## src/rtl/l1_bus_pkg.sv

```systemverilog
// ============================================================================
// Module   : l1_bus_pkg
// Brief    : Shared types and constants for the L1 bus-side request responder.
// Revision : 1.0 - initial release
// ============================================================================
`default_nettype none

package l1_bus_pkg;

    localparam int LINE_BYTES = 2048;
    localparam int BEAT_BYTES = 8;
    localparam int BEATS      = LINE_BYTES / BEAT_BYTES;

    localparam logic [3:0] SZ_B = 4'b0001;
    localparam logic [3:0] SZ_H = 4'b0010;
    localparam logic [3:0] SZ_W = 4'b0100;
    localparam logic [3:0] SZ_D = 4'b1000;

    typedef enum logic [2:0] {
        ST_IDLE = 3'd0,
        ST_LINE = 3'd1,
        ST_RD   = 3'd2,
        ST_WR   = 3'd3,
        ST_DONE = 3'd4,
        ST_ERR  = 3'd5
    } state_e;

endpackage

`default_nettype wire

```

## src/rtl/l1_bus_watchdog.sv

```systemverilog
// ============================================================================
// Module   : l1_bus_watchdog
// Brief    : Per-beat no-response counter; flags a beat that waits too long.
// Revision : 1.0 - initial release
// ============================================================================
`default_nettype none

module l1_bus_watchdog #(
    parameter int TIMEOUT_CYCLES = 255
) (
    input  logic clk,
    input  logic rst,
    input  logic req_i,
    input  logic resp_i,
    output logic timeout_o
);

    localparam int CW = $clog2(TIMEOUT_CYCLES + 1);

    logic [CW-1:0] cnt_q;
    logic [CW-1:0] cnt_d;

    // Idle or any response restarts the count, so each beat gets the full budget.
    always_comb begin
        cnt_d = cnt_q;
        if (!req_i || resp_i) begin
            cnt_d = '0;
        end else if (cnt_q != CW'(TIMEOUT_CYCLES)) begin
            cnt_d = cnt_q + CW'(1);
        end
    end

    always_ff @(posedge clk) begin
        if (rst) begin
            cnt_q <= '0;
        end else begin
            cnt_q <= cnt_d;
        end
    end

    assign timeout_o = req_i && !resp_i && (cnt_q == CW'(TIMEOUT_CYCLES));

endmodule

`default_nettype wire

```

## src/rtl/l1_bus_ctrl.sv

```systemverilog
// ============================================================================
// Module   : l1_bus_ctrl
// Brief    : Turns L1 line-fill / uncached-read / write-through requests into
//            memory-bus transfers. Optional per-beat timeout: L1_BUS_TIMEOUT_EN.
// Revision : 1.0 - initial release
// ============================================================================
`default_nettype none

module l1_bus_ctrl #(
    parameter int LINE_BYTES     = 2048,
    parameter int BEAT_BYTES     = 8,
    parameter int TIMEOUT_CYCLES = 255
) (
    input  logic        clk,
    input  logic        rst,
    input  logic        read_line_req,
    input  logic        read_req,
    input  logic        write_through_req,
    input  logic [3:0]  L1_size,
    input  logic [63:0] pa,
    input  logic [63:0] wt_data,
    output logic [63:0] line_data,
    output logic [10:0] addr_count,
    output logic        line_write,
    output logic        cache_entry_write,
    output logic        trans_rdy,
    output logic        bus_error,
    output logic        bus_req,
    output logic        bus_we,
    output logic [63:0] bus_addr,
    output logic [3:0]  bus_size,
    output logic [63:0] bus_wdata,
    input  logic [63:0] bus_rdata,
    input  logic        bus_ack,
    input  logic        bus_err
);

    import l1_bus_pkg::*;

    localparam int NBEATS = LINE_BYTES / BEAT_BYTES;
    localparam int BEAT_W = $clog2(NBEATS);
    localparam int OFF_W  = $clog2(LINE_BYTES);
    localparam int SH     = $clog2(BEAT_BYTES);

    state_e            state_q, state_d;
    logic [BEAT_W-1:0] beat_q, beat_d;
    logic              cool_q, cool_d;
    logic [63:0]       line_data_q, line_data_d;
    logic [10:0]       addr_count_q, addr_count_d;
    logic              line_write_q, line_write_d;
    logic              cew_q, cew_d;
    logic              trans_rdy_q, trans_rdy_d;
    logic              bus_error_q, bus_error_d;
    logic              bus_req_q, bus_req_d;
    logic              bus_we_q, bus_we_d;
    logic [63:0]       bus_addr_q, bus_addr_d;
    logic [3:0]        bus_size_q, bus_size_d;
    logic [63:0]       bus_wdata_q, bus_wdata_d;

    logic              w_timeout;
    logic              w_fail;
    logic [BEAT_W-1:0] w_beat_nxt;
    logic [OFF_W-1:0]  w_off;
    logic [OFF_W-1:0]  w_off_nxt;

`ifdef L1_BUS_TIMEOUT_EN
    l1_bus_watchdog #(
        .TIMEOUT_CYCLES (TIMEOUT_CYCLES)
    ) u_watchdog (
        .clk       (clk),
        .rst       (rst),
        .req_i     (bus_req_q),
        .resp_i    (bus_ack | bus_err),
        .timeout_o (w_timeout)
    );
`else
    logic w_unused_timeout;
    assign w_unused_timeout = (TIMEOUT_CYCLES == 0);
    assign w_timeout        = 1'b0;
`endif

    assign w_fail     = bus_req_q && (bus_err || w_timeout);
    assign w_beat_nxt = beat_q + BEAT_W'(1);
    assign w_off      = {beat_q, {SH{1'b0}}};
    assign w_off_nxt  = {w_beat_nxt, {SH{1'b0}}};

    always_comb begin
        state_d      = state_q;
        beat_d       = beat_q;
        cool_d       = 1'b0;
        line_data_d  = line_data_q;
        addr_count_d = addr_count_q;
        line_write_d = 1'b0;
        cew_d        = 1'b0;
        trans_rdy_d  = 1'b0;
        bus_error_d  = 1'b0;
        bus_req_d    = bus_req_q;
        bus_we_d     = bus_we_q;
        bus_addr_d   = bus_addr_q;
        bus_size_d   = bus_size_q;
        bus_wdata_d  = bus_wdata_q;

        case (state_q)
            ST_IDLE: begin
                // The L1 is still dropping its request on the cycle after a
                // completion; cool_q keeps that stale level from re-issuing.
                if (!cool_q && (read_line_req || read_req || write_through_req)) begin
                    bus_req_d   = 1'b1;
                    bus_wdata_d = wt_data;
                    beat_d      = '0;
                    if (read_line_req) begin
                        state_d    = ST_LINE;
                        bus_we_d   = 1'b0;
                        bus_size_d = SZ_D;
                        bus_addr_d = {pa[63:OFF_W], {OFF_W{1'b0}}};
                    end else if (read_req) begin
                        state_d    = ST_RD;
                        bus_we_d   = 1'b0;
                        bus_size_d = L1_size;
                        bus_addr_d = pa;
                    end else begin
                        state_d    = ST_WR;
                        bus_we_d   = 1'b1;
                        bus_size_d = L1_size;
                        bus_addr_d = pa;
                    end
                end
            end

            ST_LINE: begin
                if (w_fail) begin
                    state_d     = ST_ERR;
                    bus_req_d   = 1'b0;
                    bus_error_d = 1'b1;
                end else if (bus_ack) begin
                    line_write_d = 1'b1;
                    line_data_d  = bus_rdata;
                    addr_count_d = 11'(w_off);
                    if (beat_q == BEAT_W'(NBEATS - 1)) begin
                        state_d     = ST_DONE;
                        bus_req_d   = 1'b0;
                        trans_rdy_d = 1'b1;
                        cew_d       = 1'b1;
                    end else begin
                        beat_d     = w_beat_nxt;
                        bus_addr_d = {bus_addr_q[63:OFF_W], w_off_nxt};
                    end
                end
            end

            ST_RD, ST_WR: begin
                if (w_fail) begin
                    state_d     = ST_ERR;
                    bus_req_d   = 1'b0;
                    bus_error_d = 1'b1;
                end else if (bus_ack) begin
                    state_d     = ST_DONE;
                    bus_req_d   = 1'b0;
                    trans_rdy_d = 1'b1;
                    if (state_q == ST_RD) begin
                        line_data_d = bus_rdata;
                    end
                end
            end

            ST_DONE, ST_ERR: begin
                state_d = ST_IDLE;
                cool_d  = 1'b1;
            end

            default: begin
                state_d   = ST_IDLE;
                bus_req_d = 1'b0;
            end
        endcase
    end

    always_ff @(posedge clk) begin
        if (rst) begin
            state_q      <= ST_IDLE;
            beat_q       <= '0;
            cool_q       <= 1'b0;
            line_data_q  <= '0;
            addr_count_q <= '0;
            line_write_q <= 1'b0;
            cew_q        <= 1'b0;
            trans_rdy_q  <= 1'b0;
            bus_error_q  <= 1'b0;
            bus_req_q    <= 1'b0;
            bus_we_q     <= 1'b0;
            bus_addr_q   <= '0;
            bus_size_q   <= '0;
            bus_wdata_q  <= '0;
        end else begin
            state_q      <= state_d;
            beat_q       <= beat_d;
            cool_q       <= cool_d;
            line_data_q  <= line_data_d;
            addr_count_q <= addr_count_d;
            line_write_q <= line_write_d;
            cew_q        <= cew_d;
            trans_rdy_q  <= trans_rdy_d;
            bus_error_q  <= bus_error_d;
            bus_req_q    <= bus_req_d;
            bus_we_q     <= bus_we_d;
            bus_addr_q   <= bus_addr_d;
            bus_size_q   <= bus_size_d;
            bus_wdata_q  <= bus_wdata_d;
        end
    end

    assign line_data         = line_data_q;
    assign addr_count        = addr_count_q;
    assign line_write        = line_write_q;
    assign cache_entry_write = cew_q;
    assign trans_rdy         = trans_rdy_q;
    assign bus_error         = bus_error_q;
    assign bus_req           = bus_req_q;
    assign bus_we            = bus_we_q;
    assign bus_addr          = bus_addr_q;
    assign bus_size          = bus_size_q;
    assign bus_wdata         = bus_wdata_q;

endmodule

`default_nettype wire

```

## config.mk

```make
export PLATFORM = asap7
export DESIGN_NAME = l1_bus_ctrl
export DESIGN_NICKNAME = d
export VERILOG_FILES = /design/src/rtl/l1_bus_pkg.sv /design/src/rtl/l1_bus_watchdog.sv /design/src/rtl/l1_bus_ctrl.sv
export SDC_FILE = /design/constraint.sdc
export NUM_CORES = 1
export LEC_CHECK = 0
export ABC_AREA = 1
export ABC_CLOCK_PERIOD_IN_PS = 320
export BUFFER_PORTS_ARGS = -buffer_cell BUFx2_ASAP7_75t_R
export CAP_MARGIN = 10
export CORE_ASPECT_RATIO = 1.25
export CORE_MARGIN = 1
export CORE_UTILIZATION = 30
export CORNER = TC
export DETAILED_ROUTE_END_ITERATION = 8
export GPL_TIMING_DRIVEN = 1
export HOLD_SLACK_MARGIN = 15.0
export PLACE_DENSITY_LB_ADDON = 0.08
export SYNTH_ARGS = -nofsm -noshare
export SYNTH_HDL_FRONTEND = slang
export SYNTH_SLANG_ARGS = --single-unit
```

## constraint.sdc

```tcl
# times in ps, capacitances in fF
create_clock -name clk -period 320 [get_ports clk]
set_input_delay 96 -clock clk [delete_from_list [all_inputs] [get_ports clk]]
set_output_delay 96 -clock clk [all_outputs]
set_load 3 [all_outputs]
```

**Word level (Yosys, flattened, before mapping)**

Index checks and enable logic that the tools add are counted.

- Equal/unequal tests: 16
- Multiplexer cells: 44
- Add/subtract/negate cells: 1
- Bitwise operators: 4
- Reductions and logical operators: 20

Operator list:

| kind | number |
|---|---|
| 64-bit 2-to-1 mux | 6 |
| 64-bit case mux with 2 select lines | 2 |
| 11-bit 2-to-1 mux | 4 |
| 8-bit 2-to-1 mux | 4 |
| 3-bit 2-to-1 mux | 6 |
| 1-bit 2-to-1 mux | 16 |
| 8-bit case mux with 2 select lines | 1 |
| 2-bit inequality test, second input constant | 7 |
| 5-bit AND reduction | 2 |
| 3-bit inequality test, second input constant | 3 |
| 3-bit case mux with 3 select lines | 1 |
| 8-bit by 1-bit adder with 8-bit output, second input constant | 1 |
| 8-bit equality test, second input constant | 1 |
| 2-bit OR reduction | 4 |
| 3-bit by 2-bit equality test with 1-bit output, second input constant | 2 |
| 3-bit equality test, second input constant | 2 |
| 3-bit AND reduction | 2 |
| 6-bit AND reduction | 1 |
| 4-bit 2-to-1 mux | 1 |
| 1-bit inverter | 4 |
| 1-bit case mux with 4 select lines | 1 |
| 4-bit AND reduction | 1 |
| 2-bit nonzero test | 2 |
| 3-bit by 1-bit equality test with 1-bit output, second input constant | 1 |
| 8 further kinds | 10 |

- Bits of input ports: 203
- Output and inout port bits: 213
- Register bits: 222
- Logic and storage cells: 100

**Depth between registers and ports, before layout**

Gate-level depths: netlist (run 1).

- Word-level depth: 5
- Gate-level depth with buffers: 9
- Gate-level depth less buffers: 8

**Worst setup path after synthesis (run 1)**

Ideal clock, no wire load.

- Path type: input -> register
- Start point: in bus_err
- End point: reg line_data_q[43] (netlist: line_data[43])
- Library setup time: 20.2 ps
- Stages on the path: 8
- Path buffers: 2
- Slack: 30.8 ps
- Required time: 299.8 ps
- Arrival time: 269.0 ps
- Cells stage by stage: INVx1 -> NOR2x1 -> NOR2x1 -> INVx1 -> NOR2x1 -> BUFx3 -> BUFx2 -> OA211x2

- Cells in the longest elaborated chain, start to end: 3
- Elaborated cells between the ends (all ways): 4
- Classes of those cells: 2 x eq/ne; 2 x reduce/logical

Ends and longest elaborated chain:

| what | RTL line | RTL |
|---|---|---|
| start, declared | l1_bus_ctrl.sv:35 | `input logic bus_err` |
| 1-bit logical AND * | l1_bus_ctrl.sv:82 | `assign w_fail = bus_req_q && (bus_err \|\| w_timeout);` |
| 2-bit inequality test (no line) | n/a |  |
| 6-bit AND reduction (no line) * | n/a |  |
| end signal, assigned | l1_bus_ctrl.sv:198 | `line_data_q <= line_data_d;` |
| end, declared | l1_bus_ctrl.sv:48 | `logic [63:0] line_data_q, line_data_d;` |

Every way passes the cells marked *; elsewhere a longest branch is shown, timed or not.
A chain may end at the register's enable or synchronous reset.

**Worst setup path in the final report (run 1)**

- Start point: reg bus_req_q (netlist: bus_req)
- End point: out bus_req

RTL lines:

| what | RTL line | RTL |
|---|---|---|
| start, declared | l1_bus_ctrl.sv:54 | `logic bus_req_q, bus_req_d;` |
| start signal, assigned | l1_bus_ctrl.sv:204 | `bus_req_q <= bus_req_d;` |
| end, declared | l1_bus_ctrl.sv:28 | `output logic bus_req,` |

No word-level cell between the ends.

==> impl_metrics.tcl, run 1 <==
set metrics [dict create \
    period_minus_slack_ps 296 \
    gr-total-overflow 0 \
    std_cell_rows 89 \
    cts_tree "built" \
    cts_buffers 14 \
    fin_nets 1764 \
    wl_per_cell_um 2.14 \
    yosysTopAreaCell "DFFHQNx1" \
    synth-compound-area-share_pct 19.1 \
    async_reset_ff_share_pct 0 \
    skew_ps 7.92 \
    ys_ff_latch 222 \
    grt_pass1_wl_um 5540 \
    min_path_type "input pin to register" \
    dieWidth_um 21.3 \
    synthAdderAreaFrac_pct 0 \
    core_um2 463 \
    pwr-share-comb_pct 49.1 \
    drive_above_1_share_pct 42.1 \
    dp_worst_setup_slack_ps 6.81 \
    ir_drop_v 0.00487 \
    routabilityCongestion 0.564 \
    dpl.hpwl_um 2900 \
    io_buffers 412 \
    cts.sink_count 222 \
    drt-initial-drc-count 173 \
    firstDrtPassIters 4 \
    synth_comb_area_leader "simple AND/OR/NAND/NOR gates" \
    p_sw_share_pct 38.1 \
    netlist_top_cells_count "INVx1, DFFHQNx1, NAND2x1, OA211x2, AND3x1" \
    synth.cell_area_um2 140 \
    grt_use_m3_pct 14.0 \
    syn_to_final_growth_pct 28.6 \
    critPathArrivalTime_ps 200 \
    wl_um 3740 \
    start_util_pct 30.2 \
    drc 0 \
    critical-path-max-stage-delay_ps 64 \
    hold_viol 0 \
    setup_slack_ps 23.6 \
    cts_root_buf "BUFx8" \
    pin_count 416 \
    die-area_um2 558 \
    cp_slowest_cell "DFFHQNx1" \
    top_usage_layer "M2" \
    fin_crit_sh_pct 92.6 \
    crit_path_max_fanout 3 \
    clk_path_buf_depth 3 \
    placed_cells 1723 \
    post_cts_resized 0 \
    cts.htree.levels 1 \
    cp.required_ps 224 \
    yosys_warnings 1 \
    cap_violations 0 \
    finalSetupTns_ps 0 \
    critPathLaunchType "register" \
    cts_setup_buffers 0 \
    grt_pass1_vias 10085 \
    antenna_cells 0 \
    final_cells 1747 \
    path_class "register to primary output" \
    status "completed" \
    m4_usage_pct 4.74 \
    clkTransAtPathRegs_ps 19 \
    rsz0062_at_grt "no" \
    gr-usage-all-layers_pct 7.78 \
    cellPowerDensity_mw_per_mm2 24000 \
    setup_viol 0 \
    cp-end-kind "primary output" \
    synth.avg_cell_area_um2 0.121 \
    clock_latency_ps 83 \
    slew_headroom_pct 72.2 \
    slew_viol_final 0 \
    synthSimpleGateAreaFrac_pct 20.1 \
    yosysSeqAreaShare_pct 46.2 \
    fp.dieH_um 26.2 \
    cts_hold_buf 0 \
    cp_cell_sequence "INVx1 -> BUFx2" \
    synth_top_area_share_pct 46.2 \
    grt_use_m2_pct 16.7 \
    power_leakage_uw 0.161 \
    worst_pin_slew_ps 89.1 \
    grt_max_degree 40 \
    seqPwrFrac_pct 35.7 \
    clockPowerShare_pct 15.2 \
    synthXorXnorAreaFrac_pct 0.344 \
    yosys-top-cells-area "DFFHQNx1, NAND2x1, OA211x2" \
    syn_inst 1162 \
    power_switching_uw 1640 \
    fmax_mhz 3370 \
    ant_nets 0 \
    via_per_inst 6.14 \
    internal-power_uw 2670 \
    synth_cell_types 28 \
    fillers 2499 \
    num_vias 10723 \
    synth_ff_type "DFFHQNx1" \
    synth_most_common_cell "INVx1" \
    holdWs_ps 37.0 \
]
metrics by stage:
step | utilization (%) | cell area, um^2 | power (uW)
floorplan | - | 140 | 3170
global placement | 37.6 | 174 | 3710
detailed placement | 37.6 | 174 | 3710
CTS | 38.9 | 180 | 4360
global route | 38.9 | 180 | 4490
finish | 38.9 | 180 | 4320
power by group through the flow:
stage          clock network, uW  registers (uW)  logic [uW]
2_1_floorplan                  0            1560        1610
3_3_place_gp                   0            1570        2140
3_5_place_dp                   0            1570        2140
4_1_cts                      670            1540        2150
5_1_grt                      692            1560        2240
6_report                     655            1540        2120
area by class of cell:
cell class	instances	area, um^2	share of cell area, %
Multi-Input combinational cell	564	55.3	30.7
Sequential cell	222	64.7	36.0
Timing Repair Buffer	458	35.9	19.9
Tap cell	178	5.19	2.88
Inverter	298	13.1	7.30
Tie cell	3	0.131	0.0729
Clock buffer	22	5.50	3.05
Clock inverter	2	0.146	0.0810
worst max-delay path, delay by kind of cell, from the launching register on:
kind | cells | cell delay [ps]
buffers and inverters | 2 | 51
DFF | 1 | 64
sequential cells by signal, summed over array words and instances, names as in the netlist, 3 cells and up:
signal,cells
line_data,64
addr_count,8
beat_q,8
bus_addr,64
state_q,3
bus_size,4
bus_wdata,64
cell families (layout without fill, tap and decap cells):
family	after synthesis	after routing
other	1	3
buffers and inverters	375	780
AND/OR/NAND/NOR	316	316
flip-flops	222	222
AO/OA/AOI/OAI	245	245
XOR/XNOR	3	3
worst paths after layout:
path                            cells past startpoint            end  slack (ps)   startpoint
worst max-delay path                                2        bus_req          24      bus_req
worst min-delay path                                3    bus_size[3]          37   L1_size[3]
worst max register to register                      6  bus_wdata[24]          43   state_q[2]
worst min register to register                      1    bus_size[3]          63  bus_size[3]
routing by layer:
layer | wire (um) | vias to the layer above
M3 | 1540 | 667
M5 | 247 | 4
M1 | - | 4366
M7 | 0 | -
M6 | 0 | 2
M2 | 1440 | 5477
M4 | 506 | 207
layout by cell type, fill, tap and decap left out, types with 2 or more instances in the layout:
cell type and count:
AND3x1 64, NAND3x1 2, INVx2 2, BUFx10 5, XOR2x2 3, BUFx4f 2, NOR2x1 23, BUFx24 2
NAND2x1 200, NAND2x2 2, AND2x2 18, INVx3 3, AO21x1 60, AOI211x1 2, BUFx3 26, BUFx16f 12
OA21x2 20, BUFx2 413, AND4x1 4, INVx1 294, DFFHQNx1 222, OA211x2 129, AOI21x1 19, BUFx8 3
TIELOx1 3, BUFx6f 17, OAI21x1 13
No activity file was read; power rests on OpenSTA's default activity.
==> run 2: changes to the inputs <==
--- a/config.mk
+++ b/config.mk
@@ -17,6 +17,8 @@
 export GPL_TIMING_DRIVEN = 1
 export HOLD_SLACK_MARGIN = 15.0
 export PLACE_DENSITY_LB_ADDON = 0.08
+export SETUP_SLACK_MARGIN = 50.0
+export SLEW_MARGIN = 20
 export SYNTH_ARGS = -nofsm -noshare
 export SYNTH_HDL_FRONTEND = slang
 export SYNTH_SLANG_ARGS = --single-unit
==> run 2 against run 1 <==
Total power is 12% higher. Critical path depth stayed put. First-iteration DRC count is 1.7% higher. Global-route usage is 0.22 points higher. Critical path type unchanged.
==> impl_metrics.tcl, run 2 (synthesized netlist as in run 1, its figures left out) <==
set metrics [dict create \
    status "completed" \
    clk_path_buf_depth 3 \
    drc 0 \
    setup_viol 0 \
    dpl_cell_area_um2 175 \
    dpl.hpwl_um 2870 \
    grt_pass1_wl_um 5710 \
    cap_violations 0 \
    cp-end-kind "primary output" \
    critPathLaunchType "register" \
    cts_buffers 14 \
    start_util_pct 30.2 \
    fmax_mhz 3620 \
    wl_per_cell_um 2.03 \
    final_common_cell "BUFx3" \
    rrSetupSlack_ps 60 \
    r2r-start "state_q[0]" \
    cts_root_buf "BUFx8" \
    power_leakage_uw 0.199 \
    grt_max_degree 49 \
    drive_above_1_share_pct 48.8 \
    cts_tree "built" \
    cts_hold_buf 0 \
    syn_to_final_growth_pct 42.7 \
    finalSetupTns_ps 0 \
    critical-path-max-stage-delay_ps 56 \
    clock_latency_ps 82 \
    gr-total-overflow 0 \
    dieWidth_um 21.3 \
    skew_ps 6.10 \
    firstDrtPassIters 3 \
    ir_drop_v 0.00792 \
    ff2ff_path_depth 7 \
    wl_um 3880 \
    antenna_cells 0 \
    die-area_um2 558 \
    cp.required_ps 224 \
    dp_worst_setup_slack_ps 8.06 \
    via_per_inst 5.91 \
    min_path_type "input pin to register" \
    pin_count 416 \
    layout_common_cells "BUFx3, INVx1, DFFHQNx1" \
    design_area_um2 200 \
    clkTransAtPathRegs_ps 21 \
    period_minus_slack_ps 276 \
    drt-initial-drc-count 176 \
    cts.htree.levels 1 \
    slew_headroom_pct 69.7 \
    fin_crit_sh_pct 86.4 \
    rsz0062_at_grt "yes" \
    cp_top_family "flip-flops" \
    grt_pass1_vias 10634 \
    gr-usage-all-layers_pct 8.00 \
    timing.rr.end "bus_addr[5]" \
    wl_m2_um 1490 \
    path_class "register to primary output" \
    cp.depth 2 \
    worst_pin_slew_ps 97.0 \
    crit_path_max_fanout 2 \
    slew_viol_final 0 \
    setup_slack_ps 43.5 \
    fin_nets 1930 \
    m3WireLength_um 1600 \
    path_buf_inv 2 \
    ant_nets 0 \
    fp.dieH_um 26.2 \
    holdWs_ps 41.1 \
    std_cell_rows 89 \
    cp_cell_sequence "INVx1 -> BUFx3" \
    io_buffers 412 \
    hold_viol 0 \
    cts.sink_count 222 \
    num_vias 11299 \
    critPathArrivalTime_ps 180 \
    critPathCapture "bus_wdata[49]" \
    cellPowerDensity_mw_per_mm2 24300 \
    dr_wl_m4_um 513 \
    core_um2 463 \
    crit_start "bus_wdata[49]" \
    cp_slowest_cell "DFFHQNx1" \
    routabilityCongestion 0.563 \
]
-- run 2: per-layer routing --
layer	track usage (%)	vias to the layer above	share of wire, %
M7	0	-	0
M6	0	0	0
M5	3.74	0	7.4
M4	4.61	205	13
M3	14.0	682	41
M2	17.3	5714	38
M1	-	4698	-
-- run 2: where the power goes --
group / switching [uW] / total [uW] / internal [uW]
clock network: 299 / 673 / 374
registers: 142 / 1510 / 1370
logic: 1310 / 2670 / 1360
total: 1750 / 4850 / 3100
-- run 2: layout make-up --
| type | instances | area [um^2] |
|---|---|---|
| multi-input combinational | 564 | 56.1 |
| clock inverter | 1 | 0.102 |
| inverter | 298 | 13.3 |
| sequential | 222 | 64.7 |
| timing repair buffer | 624 | 54.4 |
| tie | 3 | 0.131 |
| clock buffer | 23 | 5.76 |
| fill | 2498 | 263 |
| tap | 178 | 5.19 |
-- run 2: worst min-delay path by stage --
stage,startpoint,endpoint,cells after the start
2_1_floorplan,bus_size[3],bus_size[3],1
3_3_place_gp,bus_addr[61],bus_addr[61],2
3_5_place_dp,beat_q[2],beat_q[2],1
4_1_cts,L1_size[3],bus_size[3],3
5_1_grt,wt_data[49],bus_wdata[49],2
6_report,wt_data[49],bus_wdata[49],2
-- run 2: through the flow --
step           utilization, %  std cells  power, uW
6_report                 43.1       1913       4850
5_1_grt                  43.1       1913       5040
4_1_cts                  41.8       1858       4730
3_5_place_dp             37.7       1723       3710
3_3_place_gp             37.7       1723       3710
2_1_floorplan               -       1164       3250
-- run 2: worst reg2reg max path, stage by stage (launching register included) --
cell      delay (ps)
DFFHQNx1          66
INVx1             20
AND3x4            34
INVx2             32
BUFx3             37
AND3x1            32
OAI21x1           12
AOI21x1           13
-- run 2: what timing repair did --
| action | 4_1_cts | 5_1_grt |
|---|---|---|
| pin swaps | 0 | 2 |
| cloned | 0 | 4 |
| resized for setup | 217 | 29 |
| setup buffers | 111 | 51 |
| endpoints found under the setup margin | 223 | 281 |
==> run 3: changes to the inputs <==
--- a/config.mk
+++ b/config.mk
@@ -9,6 +9,8 @@
 export ABC_CLOCK_PERIOD_IN_PS = 320
 export BUFFER_PORTS_ARGS = -buffer_cell BUFx2_ASAP7_75t_R
 export CAP_MARGIN = 10
+export CELL_PAD_IN_SITES_DETAIL_PLACEMENT = 0
+export CELL_PAD_IN_SITES_GLOBAL_PLACEMENT = 2
 export CORE_ASPECT_RATIO = 1.25
 export CORE_MARGIN = 1
 export CORE_UTILIZATION = 30
@@ -17,6 +19,7 @@
 export GPL_TIMING_DRIVEN = 1
 export HOLD_SLACK_MARGIN = 15.0
 export PLACE_DENSITY_LB_ADDON = 0.08
+export REMOVE_ABC_BUFFERS = 1
 export SETUP_SLACK_MARGIN = 50.0
 export SLEW_MARGIN = 20
 export SYNTH_ARGS = -nofsm -noshare
==> run 3 against run 2 <==
Die area did not move. Worst hold slack worse by 5.0 ps. Via count increased by 0.63%. Largest power group unchanged.
==> impl_metrics.tcl, run 3 (synthesized netlist as in run 1, its figures left out) <==
set metrics [dict create \
    cp-end-kind "primary output" \
    worst_hold_path.endpoint "bus_size[3]" \
    skew_ps 8.37 \
    path_class "register to primary output" \
    r2r-start "state_q[1]" \
    grt_pass1_vias 10691 \
    routabilityCongestion 0.544 \
    fin_nets 1946 \
    dpl.hpwl_um 2950 \
    design_area_um2 201 \
    firstDrtPassIters 4 \
    cp.required_ps 224 \
    fin_crit_sh_pct 86.0 \
    core_um2 463 \
    io_buffers 412 \
    min_path_type "input pin to register" \
    clock_latency_ps 84 \
    slew_headroom_pct 70.8 \
    utilization_pct 43.4 \
    clk_path_buf_depth 3 \
    ant_nets 0 \
    ir_drop_v 0.00556 \
    drc 0 \
    fillers 2605 \
    rrSetupSlack_ps 58 \
    cts_tree "built" \
    holdWs_ps 36.2 \
    start_util_pct 30.2 \
    crit_path_max_fanout 2 \
    ff2ff_path_depth 6 \
    via_per_inst 5.89 \
    pin_count 416 \
    layout_common_cells "BUFx3, INVx1, DFFHQNx1" \
    cts.sink_count 222 \
    dpl_cell_area_um2 174 \
    period_minus_slack_ps 275 \
    drt-initial-drc-count 191 \
    cts_hold_buf 0 \
    min_from "L1_size[3]" \
    wl_um 4020 \
    timing.rr.end "bus_wdata[16]" \
    std_cell_rows 89 \
    critPathArrivalTime_ps 179 \
    syn_to_final_growth_pct 43.4 \
    power_leakage_uw 0.202 \
    cts_buffers 14 \
    final_common_cell "BUFx3" \
    critPathLaunchType "register" \
    grt_pass1_wl_um 5880 \
    gr-usage-all-layers_pct 8.29 \
    slew_viol_final 0 \
    power.total_uw 4860 \
    num_vias 11370 \
    rsz0062_at_grt "yes" \
    setup_viol 0 \
    die-area_um2 558 \
    drive_above_1_share_pct 48.9 \
    fp.dieH_um 26.2 \
    worst_pin_slew_ps 93.5 \
    cellPowerDensity_mw_per_mm2 24200 \
    hold_viol 0 \
    gr-total-overflow 0 \
    status "completed" \
    fmax_mhz 3640 \
    wl_per_cell_um 2.08 \
    hold_path_depth 3 \
    antenna_cells 0 \
    cts_root_buf "BUFx8" \
    grt_max_degree 37 \
    cap_violations 0 \
    cts.htree.levels 1 \
    dieWidth_um 21.3 \
    clkTransAtPathRegs_ps 20 \
]
-- run 3: changes by cell type in the layout (fill, tap and decap cells not counted), moves of 2 or more --
| cell | before | now |
|---|---|---|
| INVx3 | 2 | 4 |
| BUFx3 | 383 | 397 |
| NAND2x2 | 7 | 2 |
| NAND2x1 | 195 | 200 |
| BUFx12f | 4 | 6 |
| BUFx6f | 30 | 27 |
-- run 3: final cells by class --
| cell class | count | area, um^2 | share of cell area (%) |
|---|---|---|---|
| clock buffer | 22 | 5.69 | 2.83 |
| timing repair inverter | 1 | 0.0729 | 0.0363 |
| tie | 3 | 0.131 | 0.0653 |
| clock inverter | 2 | 0.146 | 0.0726 |
| timing repair buffer | 639 | 55.9 | 27.9 |
| tap | 178 | 5.19 | 2.58 |
| inverter | 298 | 13.3 | 6.62 |
| sequential | 222 | 64.8 | 32.2 |
| multi-input combinational | 564 | 55.6 | 27.7 |
-- run 3: worst max path at each step --
| stage | startpoint | end | slack [ps] | cells after the start |
|---|---|---|---|---|
| after detailed placement | read_req | beat_q[2] | 2 | 9 |
| after floorplan | read_line_req | beat_q[2] | -572 | 7 |
| after CTS | bus_addr[59] | bus_addr[59] | 41 | 2 |
| after global placement | read_line_req | beat_q[2] | 5 | 9 |
| final | bus_addr[0] | bus_addr[0] | 45 | 2 |
| after global routing | bus_addr[0] | bus_addr[0] | 35 | 2 |
-- run 3: critical path, stage by stage, from the launching register on --
cell      delay [ps]
DFFHQNx1          55
INVx1             17
BUFx3             23
-- run 3: power by group --
part | total, uW | switching [uW] | leakage [uW] | internal [uW]
registers | 1510 | 140 | 0.0500 | 1370
logic | 2680 | 1320 | 0.143 | 1360
clock network | 677 | 303 | 0.00892 | 374
-- run 3: stage by stage --
| stage | TNS [ps] | std cells | worst slack, ps |
|---|---|---|---|
| after CTS | 0 | 1871 | 41.4 |
| after detailed placement | 0 | 1719 | 1.95 |
| after global placement | 0 | 1719 | 4.88 |
| after global routing | 0 | 1929 | 34.6 |
| after floorplan | -73843 | 1087 | -572 |
| final | 0 | 1929 | 44.9 |
-- run 3: repair_timing --
action | in CTS | in global routing
setup buffers | 128 | 51
endpoints found under the setup margin | 214 | 376
pin swaps | 0 | 1
gates cloned | 0 | 7
gates resized for setup | 216 | 42
-- run 3: metal layers --
layer	GRT usage (%)	wire, um
M7	0	0
M6	0	0
M5	2.86	233
M4	6.14	624
M3	14.1	1600
M2	18.1	1560
